### src/rtl/board_input_conditioner_if.sv
// Pad-side bundle for the board input conditioner: raw pins in, conditioned events out.
// master: the pad/top side (drives raw pins, consumes conditioned outputs).
// slave : the conditioner itself (samples raw pins, drives conditioned outputs).
interface board_input_conditioner_if #(
  parameter int N_BTN = 4,
  parameter int POS_W = 8
);
  // raw pins (asynchronous to CCLK)
  logic [N_BTN-1:0] btn_raw;
  logic             rot_a;
  logic             rot_b;
  logic             rot_ctr;
  // conditioned outputs (all registered in CCLK domain)
  logic [N_BTN-1:0] btn_level;
  logic [N_BTN-1:0] btn_press;
  logic [N_BTN-1:0] btn_release;
  logic             rot_ctr_level;
  logic             rot_ctr_press;
  logic             rot_step;
  logic             rot_dir;
  logic [POS_W-1:0] rot_pos;

  modport master (
    output btn_raw, rot_a, rot_b, rot_ctr,
    input  btn_level, btn_press, btn_release, rot_ctr_level, rot_ctr_press,
           rot_step, rot_dir, rot_pos
  );

  modport slave (
    input  btn_raw, rot_a, rot_b, rot_ctr,
    output btn_level, btn_press, btn_release, rot_ctr_level, rot_ctr_press,
           rot_step, rot_dir, rot_pos
  );
endinterface

### src/rtl/board_input_conditioner.sv
// Purpose: synchronise + debounce pushbuttons and rotary encoder, emit press/release pulses and rotary steps/position.
// Latency: stable raw change -> level/pulse after SYNC_STAGES+DEBOUNCE_CYCLES edges; rot_step/rot_pos one edge later.
// Backpressure: none; pulses are fire-and-forget single-cycle strobes, consumers must sample every cycle.
//
// Ports: CCLK (clock), RSTN (async active-low reset), bus (board_input_conditioner_if.slave:
//   raw btn_raw/rot_a/rot_b/rot_ctr in; btn_level/press/release, rot_ctr_level/press,
//   rot_step, rot_dir, rot_pos out).
// Build option: define ROT_SAT_EN to make rot_pos saturate instead of wrapping.
// Parameter minimums: SYNC_STAGES >= 2, DEBOUNCE_CYCLES >= 1.
module board_input_conditioner #(
  parameter int N_BTN           = 4,
  parameter int SYNC_STAGES     = 2,
  parameter int DEBOUNCE_CYCLES = 500000,
  parameter int POS_W           = 8
) (
  input logic                       CCLK,
  input logic                       RSTN,
  board_input_conditioner_if.slave  bus
);

  // channel map: buttons first, then rotary A, rotary B, rotary push
  localparam int NCH   = N_BTN + 3;
  localparam int CH_A  = N_BTN;
  localparam int CH_B  = N_BTN + 1;
  localparam int CH_C  = N_BTN + 2;
  localparam int CNT_W = $clog2(DEBOUNCE_CYCLES + 1);

  // counter value at which the next differing cycle completes the debounce
  localparam logic [CNT_W-1:0] DB_LAST = CNT_W'(DEBOUNCE_CYCLES - 1);
  localparam logic [POS_W-1:0] POS_MAX = {1'b0, {(POS_W-1){1'b1}}};
  localparam logic [POS_W-1:0] POS_MIN = {1'b1, {(POS_W-1){1'b0}}};

  logic [NCH-1:0]   raw;
  logic [NCH-1:0]   synced;
  logic [NCH-1:0]   sync_q [SYNC_STAGES];
  logic [CNT_W-1:0] cnt_q  [NCH];
  logic [CNT_W-1:0] cnt_d  [NCH];
  logic [NCH-1:0]   level_q, level_d;

  logic [N_BTN-1:0] btn_press_q, btn_press_d;
  logic [N_BTN-1:0] btn_release_q, btn_release_d;
  logic             ctr_press_q, ctr_press_d;
  logic             a_rise_q, a_rise_d;
  logic             rot_step_q, rot_step_d;
  logic             rot_dir_q, rot_dir_d;
  logic [POS_W-1:0] rot_pos_q, rot_pos_d;

  assign raw    = {bus.rot_ctr, bus.rot_b, bus.rot_a, bus.btn_raw};
  assign synced = sync_q[SYNC_STAGES-1];

  always_ff @(posedge CCLK or negedge RSTN) begin
    if (!RSTN) begin
      for (int s = 0; s < SYNC_STAGES; s++) sync_q[s] <= '0;
    end else begin
      sync_q[0] <= raw;
      for (int s = 1; s < SYNC_STAGES; s++) sync_q[s] <= sync_q[s-1];
    end
  end

  // Debounce: count consecutive cycles where synced disagrees with the accepted level;
  // any agreeing cycle restarts the count, so glitches never reach the level.
  always_comb begin
    level_d = level_q;
    for (int ch = 0; ch < NCH; ch++) begin
      cnt_d[ch] = cnt_q[ch];
      if (synced[ch] == level_q[ch]) begin
        cnt_d[ch] = '0;
      end else if (cnt_q[ch] == DB_LAST) begin
        level_d[ch] = synced[ch];
        cnt_d[ch]   = '0;
      end else begin
        cnt_d[ch] = cnt_q[ch] + CNT_W'(1);
      end
    end
  end

  // Edge strobes are taken from the level transition so they coincide with the new level.
  always_comb begin
    btn_press_d   = level_d[N_BTN-1:0] & ~level_q[N_BTN-1:0];
    btn_release_d = ~level_d[N_BTN-1:0] & level_q[N_BTN-1:0];
    ctr_press_d   = level_d[CH_C] & ~level_q[CH_C];
    a_rise_d      = level_d[CH_A] & ~level_q[CH_A];

    // direction uses the B level as it stands after this edge's update
    rot_dir_d = rot_dir_q;
    if (a_rise_d) rot_dir_d = ~level_d[CH_B];

    // step and count land one edge after the A rise, using the freshly latched direction
    rot_step_d = a_rise_q;
    rot_pos_d  = rot_pos_q;
    if (a_rise_q) begin
`ifdef ROT_SAT_EN
      if (rot_dir_q) begin
        if (rot_pos_q != POS_MAX) rot_pos_d = rot_pos_q + POS_W'(1);
      end else begin
        if (rot_pos_q != POS_MIN) rot_pos_d = rot_pos_q - POS_W'(1);
      end
`else
      if (rot_dir_q) rot_pos_d = rot_pos_q + POS_W'(1);
      else           rot_pos_d = rot_pos_q - POS_W'(1);
`endif
    end
  end

  always_ff @(posedge CCLK or negedge RSTN) begin
    if (!RSTN) begin
      for (int ch = 0; ch < NCH; ch++) cnt_q[ch] <= '0;
      level_q       <= '0;
      btn_press_q   <= '0;
      btn_release_q <= '0;
      ctr_press_q   <= 1'b0;
      a_rise_q      <= 1'b0;
      rot_step_q    <= 1'b0;
      rot_dir_q     <= 1'b0;
      rot_pos_q     <= '0;
    end else begin
      for (int ch = 0; ch < NCH; ch++) cnt_q[ch] <= cnt_d[ch];
      level_q       <= level_d;
      btn_press_q   <= btn_press_d;
      btn_release_q <= btn_release_d;
      ctr_press_q   <= ctr_press_d;
      a_rise_q      <= a_rise_d;
      rot_step_q    <= rot_step_d;
      rot_dir_q     <= rot_dir_d;
      rot_pos_q     <= rot_pos_d;
    end
  end

  assign bus.btn_level     = level_q[N_BTN-1:0];
  assign bus.btn_press     = btn_press_q;
  assign bus.btn_release   = btn_release_q;
  assign bus.rot_ctr_level = level_q[CH_C];
  assign bus.rot_ctr_press = ctr_press_q;
  assign bus.rot_step      = rot_step_q;
  assign bus.rot_dir       = rot_dir_q;
  assign bus.rot_pos       = rot_pos_q;

endmodule

### src/flat_wrapper.sv
// flat-port wrapper written by rule: the top's interface ports become plain ports
module board_input_conditioner_flat 
#(
  parameter int N_BTN           = 4,
  parameter int SYNC_STAGES     = 2,
  parameter int DEBOUNCE_CYCLES = 500000,
  parameter int POS_W           = 8
)
  (CCLK, RSTN, bus_btn_raw, bus_rot_a, bus_rot_b, bus_rot_ctr, bus_btn_level, bus_btn_press, bus_btn_release, bus_rot_ctr_level, bus_rot_ctr_press, bus_rot_step, bus_rot_dir, bus_rot_pos);
  board_input_conditioner_if #(.N_BTN(N_BTN), .POS_W(POS_W)) bus_i ();
  input logic CCLK;
  input logic RSTN;
  input wire logic [$bits(bus_i.btn_raw)-1:0] bus_btn_raw;
  input wire logic [$bits(bus_i.rot_a)-1:0] bus_rot_a;
  input wire logic [$bits(bus_i.rot_b)-1:0] bus_rot_b;
  input wire logic [$bits(bus_i.rot_ctr)-1:0] bus_rot_ctr;
  output wire logic [$bits(bus_i.btn_level)-1:0] bus_btn_level;
  output wire logic [$bits(bus_i.btn_press)-1:0] bus_btn_press;
  output wire logic [$bits(bus_i.btn_release)-1:0] bus_btn_release;
  output wire logic [$bits(bus_i.rot_ctr_level)-1:0] bus_rot_ctr_level;
  output wire logic [$bits(bus_i.rot_ctr_press)-1:0] bus_rot_ctr_press;
  output wire logic [$bits(bus_i.rot_step)-1:0] bus_rot_step;
  output wire logic [$bits(bus_i.rot_dir)-1:0] bus_rot_dir;
  output wire logic [$bits(bus_i.rot_pos)-1:0] bus_rot_pos;
  assign bus_i.btn_raw = bus_btn_raw;
  assign bus_i.rot_a = bus_rot_a;
  assign bus_i.rot_b = bus_rot_b;
  assign bus_i.rot_ctr = bus_rot_ctr;
  assign bus_btn_level = bus_i.btn_level;
  assign bus_btn_press = bus_i.btn_press;
  assign bus_btn_release = bus_i.btn_release;
  assign bus_rot_ctr_level = bus_i.rot_ctr_level;
  assign bus_rot_ctr_press = bus_i.rot_ctr_press;
  assign bus_rot_step = bus_i.rot_step;
  assign bus_rot_dir = bus_i.rot_dir;
  assign bus_rot_pos = bus_i.rot_pos;
  board_input_conditioner #(.N_BTN(N_BTN), .SYNC_STAGES(SYNC_STAGES), .DEBOUNCE_CYCLES(DEBOUNCE_CYCLES), .POS_W(POS_W)) u_core (.CCLK(CCLK), .RSTN(RSTN), .bus(bus_i));
endmodule
### config.mk
export PLATFORM = ihp-sg13g2
export DESIGN_NAME = board_input_conditioner_flat
export DESIGN_NICKNAME = d
export VERILOG_FILES = /design/src/rtl/board_input_conditioner_if.sv /design/src/rtl/board_input_conditioner.sv /design/src/flat_wrapper.sv
export SDC_FILE = /design/constraint.sdc
export NUM_CORES = 1
export LEC_CHECK = 0
export ABC_AREA = 1
export BUFFER_PORTS_ARGS = -buffer_cell sg13g2_buf_4
export CAP_MARGIN = 30
export CORE_UTILIZATION = 30
export CTS_BUF_LIST = sg13g2_buf_16
export DETAILED_ROUTE_END_ITERATION = 12
export GPL_TIMING_DRIVEN = 0
export HOLD_SLACK_MARGIN = 0.06
export PLACE_DENSITY = 0.52
export SYNTH_ARGS = -nofsm -noshare
export SYNTH_HDL_FRONTEND = slang
export SYNTH_SLANG_ARGS = --single-unit
### constraint.sdc
create_clock -name CCLK -period 2.2 [get_ports CCLK]
set_clock_uncertainty 0.15 [all_clocks]
set_input_delay 0.22 -clock CCLK [delete_from_list [all_inputs] [get_ports CCLK]]
set_output_delay 0.22 -clock CCLK [all_outputs]
set_load 0.05 [all_outputs]
### ihp-sg13g2_excerpts/config.mk
# From ihp-sg13g2/config.mk (excerpt)
# A value set with ?= is a default, which the design's own settings replace.
export DONT_USE_CELLS += \
sg13g2_lgcp_1 \
sg13g2_sighold \
sg13g2_slgcp_1 \
sg13g2_dfrbp_2
export CORE_MARGIN ?= 17.5
export PLACE_DENSITY ?= 0.65
export MIN_ROUTING_LAYER    ?= Metal2
export MAX_ROUTING_LAYER    ?= Metal5
### ihp-sg13g2_excerpts/tech.lef
# From ihp-sg13g2/lef/sg13g2_tech.lef (excerpt)
LAYER Metal2
  TYPE ROUTING ;
  DIRECTION VERTICAL ;
  PITCH 0.48 ;
  WIDTH 0.20 ;
END Metal2
LAYER Metal3
  TYPE ROUTING ;
  DIRECTION HORIZONTAL ;
  PITCH 0.42 ;
  WIDTH 0.20 ;
END Metal3
LAYER Metal4
  TYPE ROUTING ;
  DIRECTION VERTICAL ;
  PITCH 0.48 ;
  WIDTH 0.20 ;
END Metal4
LAYER Metal5
  TYPE ROUTING ;
  DIRECTION HORIZONTAL ;
  PITCH 0.42 ;
  WIDTH 0.20 ;
END Metal5
# From ihp-sg13g2/lef/sg13g2_stdcell.lef (excerpt)
SITE CoreSite
  CLASS CORE ;
  SIZE 0.48 BY 3.78 ;
END CoreSite
### ihp-sg13g2_excerpts/setRC.tcl
# From ihp-sg13g2/setRC.tcl (excerpt)
# Resistance in kohm and capacitance in pF, per um of wire. Final timing uses extracted values instead.
set_layer_rc -layer Metal2 -resistance 2.53519E-03 -capacitance 1.69121E-04
set_layer_rc -layer Metal3 -resistance 1.54329E-03 -capacitance 1.82832E-04
set_layer_rc -layer Metal4 -resistance 6.31424E-04 -capacitance 1.66454E-04
set_layer_rc -layer Metal5 -resistance 6.84051E-04 -capacitance 8.57431E-05
set_wire_rc -signal -resistance 2.07259E-03 -capacitance 1.73072E-04
set_wire_rc -clock -resistance 2.48603E-03 -capacitance 1.44812E-04
### ihp-sg13g2_excerpts/cells.lib
/* An excerpt, not the whole library; the values are those that the flow read. It holds, for a
   selection of cell families, the type with the most total area after synthesis of the first run.
   Some cells of the worst setup path after layout of the first run are included. Delay tables are
   given for some arcs of that path. Everything else is left out. */
/* ihp-sg13g2/lib/sg13g2_stdcell_typ_1p20V_25C.lib */
library (sg13g2_stdcell_typ_1p20V_25C) {
  delay_model : table_lookup;
  capacitive_load_unit (1,pf);
  leakage_power_unit : "1pW";
  time_unit : "1ns";
  voltage_unit : "1V";
  nom_temperature : 25;
  nom_voltage : 1.2;
  operating_conditions (sg13g2_stdcell_typ_1p20V_25C) {
    process : 1;
    temperature : 25;
    voltage : 1.2;
  }
  lu_table_template (TIMING_DELAY_7x7ds1) {
    variable_1 : input_net_transition;
    variable_2 : total_output_net_capacitance;
  }
  cell (sg13g2_dfrbpq_1) {
    area : 48.9888;
    cell_leakage_power : 510.516;
    pin (Q) {
      direction : "output";
      function : "IQ";
      timing () {
        related_pin : "CLK";
        timing_sense : non_unate;
        timing_type : rising_edge;
        cell_rise (TIMING_DELAY_7x7ds1) {
          index_1 ("0.0186, 0.0966, 0.174, 0.3294, 0.6408, 1.263, 2.5074");
          index_2 ("0.001, 0.0234, 0.039, 0.0648, 0.108, 0.18, 0.3");
          values ( \
            "0.156312, 0.221556, 0.264872, 0.336742, 0.456284, 0.655461, 0.98727", \
            "0.193883, 0.259702, 0.303134, 0.374646, 0.494267, 0.693571, 1.02603", \
            "0.219552, 0.28525, 0.328671, 0.400172, 0.519756, 0.718981, 1.05283", \
            "0.258003, 0.323679, 0.367198, 0.438686, 0.558207, 0.75734, 1.0894", \
            "0.313349, 0.378983, 0.422406, 0.494019, 0.613563, 0.812697, 1.14462", \
            "0.389671, 0.455303, 0.498808, 0.570266, 0.689911, 0.889149, 1.22102", \
            "0.492522, 0.55849, 0.601935, 0.673454, 0.793027, 0.992345, 1.32417" \
          );
        }
      }
    }
    pin (CLK) {
      direction : "input";
      capacitance : 0.00276968;
    }
    pin (D) {
      direction : "input";
      capacitance : 0.00141962;
    }
    pin (RESET_B) {
      direction : "input";
      capacitance : 0.00508666;
    }
    ff (IQ,IQN) {
      clear : "RESET_B'";
      clocked_on : "CLK";
      next_state : "D";
    }
  }
  cell (sg13g2_inv_1) {
    area : 5.4432;
    cell_leakage_power : 63.0032;
    pin (Y) {
      direction : "output";
      function : "!(A)";
    }
    pin (A) {
      direction : "input";
      capacitance : 0.00286745;
    }
  }
  cell (sg13g2_nand3_1) {
    area : 9.072;
    pin (Y) {
      direction : "output";
      function : "!(A*B*C)";
      timing () {
        related_pin : "B";
        timing_sense : negative_unate;
        timing_type : combinational;
        cell_fall (TIMING_DELAY_7x7ds1) {
          index_1 ("0.0186, 0.0966, 0.174, 0.3294, 0.6408, 1.263, 2.5074");
          index_2 ("0.001, 0.0234, 0.039, 0.0648, 0.108, 0.18, 0.3");
          values ( \
            "0.0533148, 0.188643, 0.281644, 0.435409, 0.692412, 1.12095, 1.83511", \
            "0.0793009, 0.223065, 0.316535, 0.470481, 0.727995, 1.15692, 1.87092", \
            "0.0964369, 0.254611, 0.349713, 0.504202, 0.761771, 1.19054, 1.9057", \
            "0.119542, 0.308527, 0.411013, 0.569884, 0.82877, 1.25777, 1.97299", \
            "0.151558, 0.395689, 0.514605, 0.689952, 0.960926, 1.39386, 2.10871", \
            "0.19783, 0.52577, 0.675432, 0.886294, 1.19177, 1.65365, 2.38264", \
            "0.268195, 0.709684, 0.911292, 1.18024, 1.55747, 2.09096, 2.88425" \
          );
        }
      }
    }
    pin (A) {
      direction : "input";
      capacitance : 0.00287977;
    }
    pin (B) {
      direction : "input";
      capacitance : 0.00300949;
    }
    pin (C) {
      direction : "input";
      capacitance : 0.00297917;
    }
  }
  cell (sg13g2_nor2_1) {
    area : 7.2576;
    cell_leakage_power : 82.9235;
    pin (Y) {
      direction : "output";
      function : "!(A+B)";
      timing () {
        related_pin : "B";
        timing_sense : negative_unate;
        timing_type : combinational;
        cell_rise (TIMING_DELAY_7x7ds1) {
          index_1 ("0.0186, 0.0966, 0.174, 0.3294, 0.6408, 1.263, 2.5074");
          index_2 ("0.001, 0.0234, 0.039, 0.0648, 0.108, 0.18, 0.3");
          values ( \
            "0.0354437, 0.167884, 0.257977, 0.406183, 0.654438, 1.06774, 1.75696", \
            "0.0583183, 0.203188, 0.293381, 0.442158, 0.690831, 1.10461, 1.79402", \
            "0.0706742, 0.236449, 0.327929, 0.476635, 0.725244, 1.14, 1.82824", \
            "0.0875366, 0.294866, 0.395804, 0.54924, 0.798443, 1.21217, 1.90141", \
            "0.110238, 0.382659, 0.507416, 0.682432, 0.944948, 1.36212, 2.05097", \
            "0.139966, 0.503209, 0.664244, 0.885028, 1.19355, 1.64636, 2.34522", \
            "0.178398, 0.659607, 0.878351, 1.16965, 1.5666, 2.11326, 2.89652" \
          );
        }
      }
    }
    pin (A) {
      direction : "input";
      capacitance : 0.00304068;
    }
    pin (B) {
      direction : "input";
      capacitance : 0.00291906;
    }
  }
}
---- The excerpt's cells in the synthesized netlist of the first run ----
instances and area
  cell                           number  area of all instances (um^2)
  dfrbpq_1                       174     8524.1
  nor2_1                         166     1204.8
  inv_1                          136     740.3
  nand3_1                        24      217.7
  types not in the excerpt (21)  362     3501.8
  total                          862     14188.6

---- Worst setup path after layout of the first run, arc by arc ----
With extracted wires. A load is pins plus wire; the timer also models wire resistance, so a delay can differ from the table's value at that load.
launch
  path kind ............................... reg-to-reg
  clock arrival at the launching flip-flop .. 0.2815 ns
arcs
  cell      timing arc  edge in and out  input wire delay (ns)  input transition (ns)  fanout  load (pF)  arc delay (ns)
  dfrbpq_1  CLK -> Q    rise -> rise     0.0000                 0.0209                 4       0.0150     0.1982
  nand3_1   B -> Y      rise -> fall     0.0001                 0.0693                 4       0.0194     0.1855
  nor3_2    C -> Y      fall -> rise     0.0004                 0.1797                 4       0.0185     0.1729
  nand4_1   A -> Y      rise -> fall     0.0002                 0.1631                 3       0.0149     0.2224
  nor3_2    C -> Y      fall -> rise     0.0001                 0.2047                 4       0.0155     0.1626
  nand4_1   A -> Y      rise -> fall     0.0002                 0.1493                 3       0.0133     0.2039
  nor3_2    C -> Y      fall -> rise     0.0001                 0.1872                 6       0.0265     0.2151
  nand3_1   A -> Y      rise -> fall     0.0002                 0.2101                 2       0.0066     0.1344
  nand2_1   A -> Y      fall -> rise     0.0000                 0.1081                 1       0.0035     0.0554
  nand2_1   A -> Y      rise -> fall     0.0000                 0.0420                 1       0.0032     0.0468
  nor2_1    B -> Y      fall -> rise     0.0000                 0.0343                 1       0.0031     0.0529
end of the path
  arrival ................................. 1.9330 ns
  required time ........................... 2.2086 ns
  path slack .............................. 0.2756 ns

==> impl_metrics.toml, run 1 <==
[clocking]
clk_path_buf_depth = 3
cts_max_level = 5
clk_latency_ns = 0.29
cts_resized = 0
clk_pin_slew_ns = 0.02
cts_tree = "built"
cts_root_buffer = "buf_16"
numClockSinks = 174
cts_buffers = 49

[power_and_ir_drop]
power_density_nw_per_um2 = 512
power_leakage_nw = 1940
irDropWorstVdd_mv = 6.60

[critical_path]
cp-end-kind = "flop"
cp.required_ns = 2.21
crit_path_frequent_cell = "nor3_2"
path_class = "flop to flop"
path_cells = "nand3_1 > nor3_2 > nand4_1 > nor3_2 > nand4_1 > nor3_2 > nand3_1 > nand2_1 > nand2_1 > nor2_1"
cpMaxStageDelayCell = "nand4_1"
startpoint_type = "flop"
cpPeakStageDelay_ns = 0.22
path_buf_inv = 0
path_delay_family = "simple AND/OR/NAND/NOR gates"
worst-path-max-fanout = 6
critPathArrivalTime_ns = 1.93

[flow_run]
drv_cap = 0

[routing]
drt-pass1-iter-count = 4
antenna_left = 0
via_per_inst = 5.71
drc = 0
detail_route.wl_per_cell_um = 21.4
via_count = 5769
totalWireLength_um = 21600
drt-initial-drc-count = 202

[logic_synthesis]
synth-seq-cells = 174
avgSynthCellArea_um2 = 16.5
yosysTopAreaCell = "dfrbpq_1"
ys_types = 25
syn_inst = 862
synth_area_leaders = "dfrbpq_1 60%, nor2_1 8.5%, nor3_1 7.6%, inv_1 5.2%, nand2_1 3.8%"
synth_nets = 871
synth_top_area_share_pct = 60.1
synthFlopType = "dfrbpq_1"
synth_most_common_cell = "dfrbpq_1"
syn-cell-area_um2 = 14200
ys_seq_area_share_pct = 60.1
yosys_warnings = 1
synth_commonest_cells = "174 x dfrbpq_1, 166 x nor2_1, 136 x inv_1"

[floorplan]
boundaryPins = 33
start_util_pct = 30.4
dieArea_um2 = 63700
die_x_um = 252
core_um2 = 46700
dieHeight_um = 252
taps = 0
row_count = 57

[place]
post-dp-hpwl_um = 15400
preCtsSetupSlack_ns = 0.186
portBuffers = 32
gp_congestion = 0.496

[global_routing]
grt_pass1_wl_um = 36100
grt_start_max_net_pins = 17
grt_pass1_vias = 6097
antenna_found_initial = 0
track_usage_pct = 4.66
grt-ovfl-total = 0

[timing]
tightest_slew_ns = 0.287
drv_slew = 0
fin_hold_ws_ns = 0.104
finalSetupTns_ns = 0
fmax_mhz = 520
finalHoldViolCount = 0
drv_fanout = 1
max_slew_margin_pct = 88.5
finalCriticalPeriod_ns = 1.92
setup_viol = 0
finalCritPeriodShare_pct = 87.5
grt_setup_unrepaired = "no"
timing.final.ws_setup_ns = 0.276

[run_status]
status = "finished with violations"
violations = "max-fanout violations"

[finish]
drive_gt1_share_pct = 11.2
layout.nets = 1008
syn2layout_area_growth_pct = 23.1
diodes = 0

[hold_path]
hold_path_class = "flop to flop"
## layer usage
metal / vias to the layer above / routed length, µm / GRT usage (%)
Metal2: 2522 / 11600 / 11.0
Metal4: 0 / 66 / 0
Metal5: - / 0 / 0
Metal3: 26 / 9930 / 7.95
Metal1: 3221 / - / -
## cell usage in the layout (no fill, tap or decap), drive strengths merged
cell         instances
a21o                 2
nand2               78
dfrbpq             174
a21oi               15
and3                 3
xor2                 6
xnor2               12
o21ai                8
or4                  1
inv                150
nor2               170
nand2b              12
nor3               138
dlygate4sd3         14
nor4                19
buf                139
nor2b               12
nand4               28
nand3               24
and2                 6
## registers in the layout (all words and copies together) (netlist names)
register                  count
u_core.bus.rot_pos            8
u_core.bus.btn_release        4
u_core.bus.rot_dir            1
u_core.sync_q                 7
u_core.bus.rot_step           1
u_core.cnt_q                133
u_core.synced                 7
u_core.bus.btn_press          4
u_core.level_q                7
u_core.a_rise_q               1
u_core.bus.rot_ctr_press      1
## layout make-up
cell class,instances,area [µm²]
Clock buffer,49,2220
Clock inverter,14,76.2
Inverter,136,740
Fill cell,2890,29300
Sequential cell,174,8520
Multi-Input combinational cell,534,4790
Buffer,18,131
Timing Repair Buffer,86,985
## through the flow
step	cell area, µm²	instances	util (%)	power, mW
global route	17500	1011	37.4	9.16
CTS	17500	1009	37.3	9.01
global placement	14700	894	31.3	4.48
floorplan	14200	862	-	4.40
detailed placement	14900	932	31.9	4.49
finish	17500	1011	37.4	8.94
## worst paths after layout
| kind | start | slack [ns] | cells after the start | to |
|---|---|---|---|---|
| setup / recovery | u_core.cnt_q[19] | 0.28 | 10 | u_core.cnt_q[37] |
| hold / removal | u_core.a_rise_q | 0.10 | 0 | u_core.bus.rot_step |
| setup reg to reg | u_core.cnt_q[19] | 0.28 | 10 | u_core.cnt_q[37] |
| hold reg to reg | u_core.a_rise_q | 0.10 | 0 | u_core.bus.rot_step |
| max in group asynchronous | RSTN | 1.15 | 4 | u_core.cnt_q[109] |
| min in group asynchronous | RSTN | 0.17 | 2 | u_core.sync_q[13] |
## cells by family after synthesis
kind of cell    after synthesis  share of synthesized area (%)
simple gates                491                           30.3
xor+xnor                     18                           1.84
compound gates               25                           1.65
flops                       174                           60.1
buf+inv                     154                           6.14
## power by group
group	switching (mW)	total, mW	internal [mW]
clock	1.22	4.47	3.24
sequential	0.0154	4.34	4.32
combinational	0.0851	0.132	0.0470
## timing repair
action                                  4_1_cts  5_1_grt
endpoints found under the setup margin        0        3
endpoints found under the hold margin        14        0
setup buffers                                 0        2
hold buffers                                 14        0
No activity file was read; power rests on OpenSTA's default activity.
==> run 2: changes to the inputs <==
--- a/config.mk
+++ b/config.mk
@@ -8,12 +8,12 @@
 export ABC_AREA = 1
 export BUFFER_PORTS_ARGS = -buffer_cell sg13g2_buf_4
 export CAP_MARGIN = 30
-export CORE_UTILIZATION = 30
+export CORE_UTILIZATION = 60
 export CTS_BUF_LIST = sg13g2_buf_16
 export DETAILED_ROUTE_END_ITERATION = 12
 export GPL_TIMING_DRIVEN = 0
 export HOLD_SLACK_MARGIN = 0.06
-export PLACE_DENSITY = 0.52
+export PLACE_DENSITY = 0.88
 export SYNTH_ARGS = -nofsm -noshare
 export SYNTH_HDL_FRONTEND = slang
 export SYNTH_SLANG_ARGS = --single-unit
==> run 2 against run 1 <==
Against the previous run: the run still ends with max-fanout violations unresolved; clock-buffer cell count unchanged; clock power about the same; flip-flop and latch count stayed put; routed wire length rose by 10%; register-to-register slack worse by 0.22 ns; highest routed layer is now Metal5.
==> impl_metrics.toml, run 2 (synthesis gave the netlist of run 1 again) <==
[timing]
finalSetupTns_ns = 0
finalCriticalPeriod_ns = 2.14
drv_fanout = 1
max_slew_margin_pct = 87.6
finalCritPeriodShare_pct = 97.4
setup_viol = 0
fmax_mhz = 467
finalHoldViolCount = 0
timing.final.ws_setup_ns = 0.0576
drv_slew = 0
tightest_slew_ns = 0.311

[power_and_ir_drop]
seqPwrFrac_pct = 48.6
pwr-share-clk_pct = 49.8
sw_frac_of_total_pct = 14.6
internal_power_mw = 7.61
power_leakage_nw = 507
combPwrFrac_pct = 1.5
p_switching_mw = 1.31
power_density_nw_per_um2 = 508
irDropWorstVdd_mv = 7.81

[run_status]
violations = "max-fanout violations"
status = "finished with violations"

[critical_path]
critPathArrivalTime_ns = 2.15
startpoint_type = "flop"
path_class = "flop to flop"
worst-path-max-fanout = 6
cp-end-kind = "flop"
cp.required_ns = 2.21

[finish]
stdcell_count = 1021
layout.nets = 1018
drive_gt1_share_pct = 11.2
final_cell_mix = "174 x dfrbpq_1, 166 x nor2_1, 150 x inv_1"
largest_reg_flops = 133
syn2layout_area_growth_pct = 23.7
final_design_area_no_fill_um2 = 17500
diodes = 0
final_common_cell = "dfrbpq_1"
top_register = "u_core.cnt_q"

[place]
placedCellCount = 933
portBuffers = 32
placed_area_um2 = 14900
preCtsSetupSlack_ns = 0.201
gp_congestion = 0.479
post-dp-hpwl_um = 15300

[clocking]
cts_tree = "built"
numClockSinks = 174
clk_latency_ns = 0.29
cts_max_level = 5
clk_path_buf_depth = 3
cts_buffers = 49
cts_root_buffer = "buf_16"
cts_resized = 0
clk_pin_slew_ns = 0.02

[global_routing]
grt_start_max_net_pins = 17
track_usage_pct = 9.00
grt_pass1_wl_um = 38000
grt_pass1_vias = 6057
antenna_found_initial = 0
grt-ovfl-total = 0

[floorplan]
start_util_pct = 61.3
core_um2 = 23200
dieArea_um2 = 35600
boundaryPins = 33
dieHeight_um = 189
taps = 0
die_x_um = 189
row_count = 40

[routing]
drc = 0
drt-initial-drc-count = 475
wl_metal4_um = 1160
route.metal3.wl_um = 9130
wl_metal2_um = 13400
via_count = 6328
drt-pass1-iter-count = 5
detail_route.wl_per_cell_um = 23.3
totalWireLength_um = 23800
antenna_left = 0
via_per_inst = 6.20
top_layer = "Metal5"

[hold_path]
hold_path_class = "flop to flop"

[flow_run]
drv_cap = 0
[run 2: cell types whose count changed in the layout (fill, tap and decap cells not counted), sizes merged]
cell  before  now
buf      139  149
[run 2: routing by layer]
metal,GRT usage (%),vias up
Metal2,25.0,2868
Metal1,-,3232
Metal3,12.2,223
Metal4,0.263,5
Metal5,0,-
[run 2: final cells by class]
class	instances	area (µm²)
multi-input combinational	534	4790
fill	841	5600
sequential	174	8520
clock inverter	14	76.2
clock buffer	49	2220
inverter	136	740
buffer	18	131
timing repair buffer	96	1060
[run 2: worst max-delay path, stage by stage, from the launching register on]
cell and delay [ns]:
dfrbpq_1 0.21, nand3_1 0.20, nor3_2 0.21, nand4_1 0.17
buf_2 0.12, nor3_2 0.13, nand4_1 0.22, nor3_2 0.24
nand3_1 0.20, nand2b_2 0.07, nand2_2 0.06, nor2_2 0.06
[run 2: timing repair]
action | CTS | global route
setup buffers | 0 | 11
hold endpoints to repair | 14 | 0
setup endpoints to repair | 0 | 6
hold buffers | 14 | 0
[run 2: path summary, 6_finish.rpt]
path                            slack, ns                     to             start  cells after the start
worst min register to register       0.08    u_core.bus.rot_step   u_core.a_rise_q                      0
max in group asynchronous            1.15       u_core.cnt_q[39]              RSTN                      4
worst max register to register       0.06      u_core.cnt_q[113]  u_core.cnt_q[95]                     11
worst max-delay path                 0.06      u_core.cnt_q[113]  u_core.cnt_q[95]                     11
worst min-delay path                 0.08    u_core.bus.rot_step   u_core.a_rise_q                      0
min in group asynchronous            0.14  u_core.bus.rot_pos[6]              RSTN                      2
[run 2: stage by stage]
step	utilization, %	hold slack (ns)	power, mW
floorplan	-	0.0336	4.40
global placement	63.3	0.0343	4.47
detailed placement	64.5	0.0342	4.48
CTS	75.4	0.0859	8.94
global route	75.8	0.0925	9.10
finish	75.8	0.0846	8.92
[run 2: power groups by stage]
stage | clock, mW | combinational (mW) | sequential, mW
floorplan | 0 | 0.0406 | 4.36
global placement | 0 | 0.0961 | 4.37
detailed placement | 0 | 0.118 | 4.37
CTS | 4.47 | 0.136 | 4.34
global route | 4.61 | 0.149 | 4.34
finish | 4.44 | 0.135 | 4.34
==> run 3: changes to the inputs <==
--- a/config.mk
+++ b/config.mk
@@ -6,7 +6,7 @@
 export NUM_CORES = 1
 export LEC_CHECK = 0
 export ABC_AREA = 1
-export BUFFER_PORTS_ARGS = -buffer_cell sg13g2_buf_4
+export BUFFER_PORTS_ARGS = -buffer_cell sg13g2_buf_2
 export CAP_MARGIN = 30
 export CORE_UTILIZATION = 60
 export CTS_BUF_LIST = sg13g2_buf_16
==> run 3 against run 2 <==
Against the previous run: the flow still finishes with violations (max-fanout violations); clock power hardly changed; setup slack better by 0.077 ns; sequential power hardly changed; design area is 1.2% lower; via count is 0.36% lower; utilization is 0.92 points lower; first-iteration DRC count is 23% lower; cell count is 0.49% lower; critical path depth is 2 lower; routed wire length is 0.67% lower; combinational power hardly changed; critical path type unchanged; critical endpoint is now u_core.cnt_q[111]; largest cell class unchanged.
==> impl_metrics.toml, run 3 (synthesis gave the netlist of run 1 again) <==
[finish]
syn2layout_area_growth_pct = 22.2
layout.nets = 1013
top_register = "u_core.cnt_q"
stdcell_count = 1016
diodes = 0
final_common_cell = "dfrbpq_1"
largest_reg_flops = 133
final_design_area_no_fill_um2 = 17300
drive_gt1_share_pct = 11.4
final_cell_mix = "174 x dfrbpq_1, 165 x nor2_1, 150 x inv_1"

[clocking]
cts_root_buffer = "buf_16"
cts_tree = "built"
clk_path_buf_depth = 3
numClockSinks = 174
cts_max_level = 5
clk_latency_ns = 0.29
clk_pin_slew_ns = 0.02
cts_buffers = 49

[critical_path]
path_delay_family = "simple AND/OR/NAND/NOR gates"
worst-path-max-fanout = 6
cpPeakStageDelay_ns = 0.25
critPathArrivalTime_ns = 2.07
cp.depth = 9
cp.required_ns = 2.20
path_cells = "nand3_1 > nor3_2 > nand4_1 > nor3_2 > nand4_1 > nor3_2 > nand2_1 > xor2_1 > nor2_1"
reg2reg_slack_ns = 0.13
cp-end-kind = "flop"
worst-r2r-cell-count = 9
crit_path_frequent_cell = "nor3_2"
startpoint_type = "flop"
path_buf_inv = 0
cpMaxStageDelayCell = "nand4_1"
path_class = "flop to flop"

[run_status]
status = "finished with violations"
violations = "max-fanout violations"

[place]
placed_area_um2 = 14800
gp_congestion = 0.480
placedCellCount = 933
post-dp-hpwl_um = 14800
portBuffers = 32

[routing]
via_per_inst = 6.21
drc = 0
drt-initial-drc-count = 365
antenna_left = 0
via_count = 6305
drt-pass1-iter-count = 4
detail_route.wl_per_cell_um = 23.2
totalWireLength_um = 23600

[timing]
drv_fanout = 1
drv_slew = 0
setup_viol = 0
finalHoldViolCount = 0
tightest_slew_ns = 0.386
finalCriticalPeriod_ns = 2.07
max_slew_margin_pct = 84.6
finalCritPeriodShare_pct = 93.9
fmax_mhz = 484

[floorplan]
boundaryPins = 33
taps = 0
core_um2 = 23200
row_count = 40
start_util_pct = 61.3
die_x_um = 189
dieArea_um2 = 35600
dieHeight_um = 189

[power_and_ir_drop]
power_density_nw_per_um2 = 514
power_leakage_nw = 504
irDropWorstVdd_mv = 8.14
internal_power_mw = 7.61
sw_frac_of_total_pct = 14.6
combPwrFrac_pct = 1.5
pwr-share-clk_pct = 49.8
seqPwrFrac_pct = 48.7
p_switching_mw = 1.30

[global_routing]
track_usage_pct = 9.02
grt-ovfl-total = 0
grt_start_max_net_pins = 17
grt_pass1_wl_um = 38300
grt_pass1_vias = 6170
antenna_found_initial = 0

[hold_path]
hold_path_class = "flop to flop"
hold_depth = 0

[flow_run]
drv_cap = 0
-- run 3: cell count changes in the layout (fill, tap and decap cells not counted) --
cell / previous run / this run
nor2_2: 4 / 5
nor2_1: 166 / 165
buf_2: 2 / 35
buf_1: 66 / 61
buf_4: 32 / 0
dlygate4sd3_1: 14 / 13
-- run 3: repair_timing --
| action | 4_1_cts | 5_1_grt |
|---|---|---|
| endpoints found under the setup margin | 0 | 8 |
| setup buffers | 0 | 7 |
| gates resized for setup | 0 | 1 |
| hold buffers | 13 | 0 |
| endpoints found under the hold margin | 13 | 0 |
-- run 3: per-layer routing --
metal | up-vias | global-route usage, % | wire length (µm)
Metal1 | 3228 | - | -
Metal2 | 2888 | 25.0 | 13400
Metal3 | 189 | 12.4 | 9150
Metal4 | 0 | 0.125 | 999
Metal5 | - | 0 | 0
-- run 3: per-stage QoR --
step                utilization [%]  hold slack, ns  worst slack [ns]  power [mW]  setup TNS, ns
floorplan                         -          0.0336             0.538        4.40              0
global placement               62.5          0.0340            -0.474        4.48         -74.43
detailed placement             63.8          0.0342             0.246        4.48              0
CTS                            74.6          0.0607             0.144        8.93              0
global route                   74.9          0.0669           -0.0303        9.08        -0.0484
finish                         74.9          0.0647             0.134        8.91              0
-- run 3: worst paths after layout --
path / start / to
setup / recovery: u_core.cnt_q[95] / u_core.cnt_q[111]
hold / removal: u_core.sync_q[8] / u_core.synced[1]
setup reg to reg: u_core.cnt_q[95] / u_core.cnt_q[111]
hold reg to reg: u_core.sync_q[8] / u_core.synced[1]
max in group asynchronous: RSTN / u_core.cnt_q[40]
min in group asynchronous: RSTN / u_core.bus.rot_pos[7]
-- run 3: cell type report --
class	count	area [µm²]
Sequential cell	174	8520
Fill cell	894	5820
Multi-Input combinational cell	534	4800
Clock buffer	49	2220
Timing Repair Buffer	91	842
Inverter	136	740
Buffer	18	131
Clock inverter	14	76.2
-- run 3: worst register-to-register path: cells and delay by family (launching register included) --
kind	cells	stage delay (ns)
AND/OR/NAND/NOR	8	1.44
flip-flops	1	0.21
XOR/XNOR	1	0.12
-- run 3: power groups by stage --
stage | Sequential, mW | Combinational, mW | Clock (mW)
2_1_floorplan | 4.36 | 0.0406 | 0
3_3_place_gp | 4.38 | 0.0924 | 0
3_5_place_dp | 4.37 | 0.114 | 0
4_1_cts | 4.34 | 0.132 | 4.46
5_1_grt | 4.34 | 0.146 | 4.59
6_report | 4.34 | 0.132 | 4.44
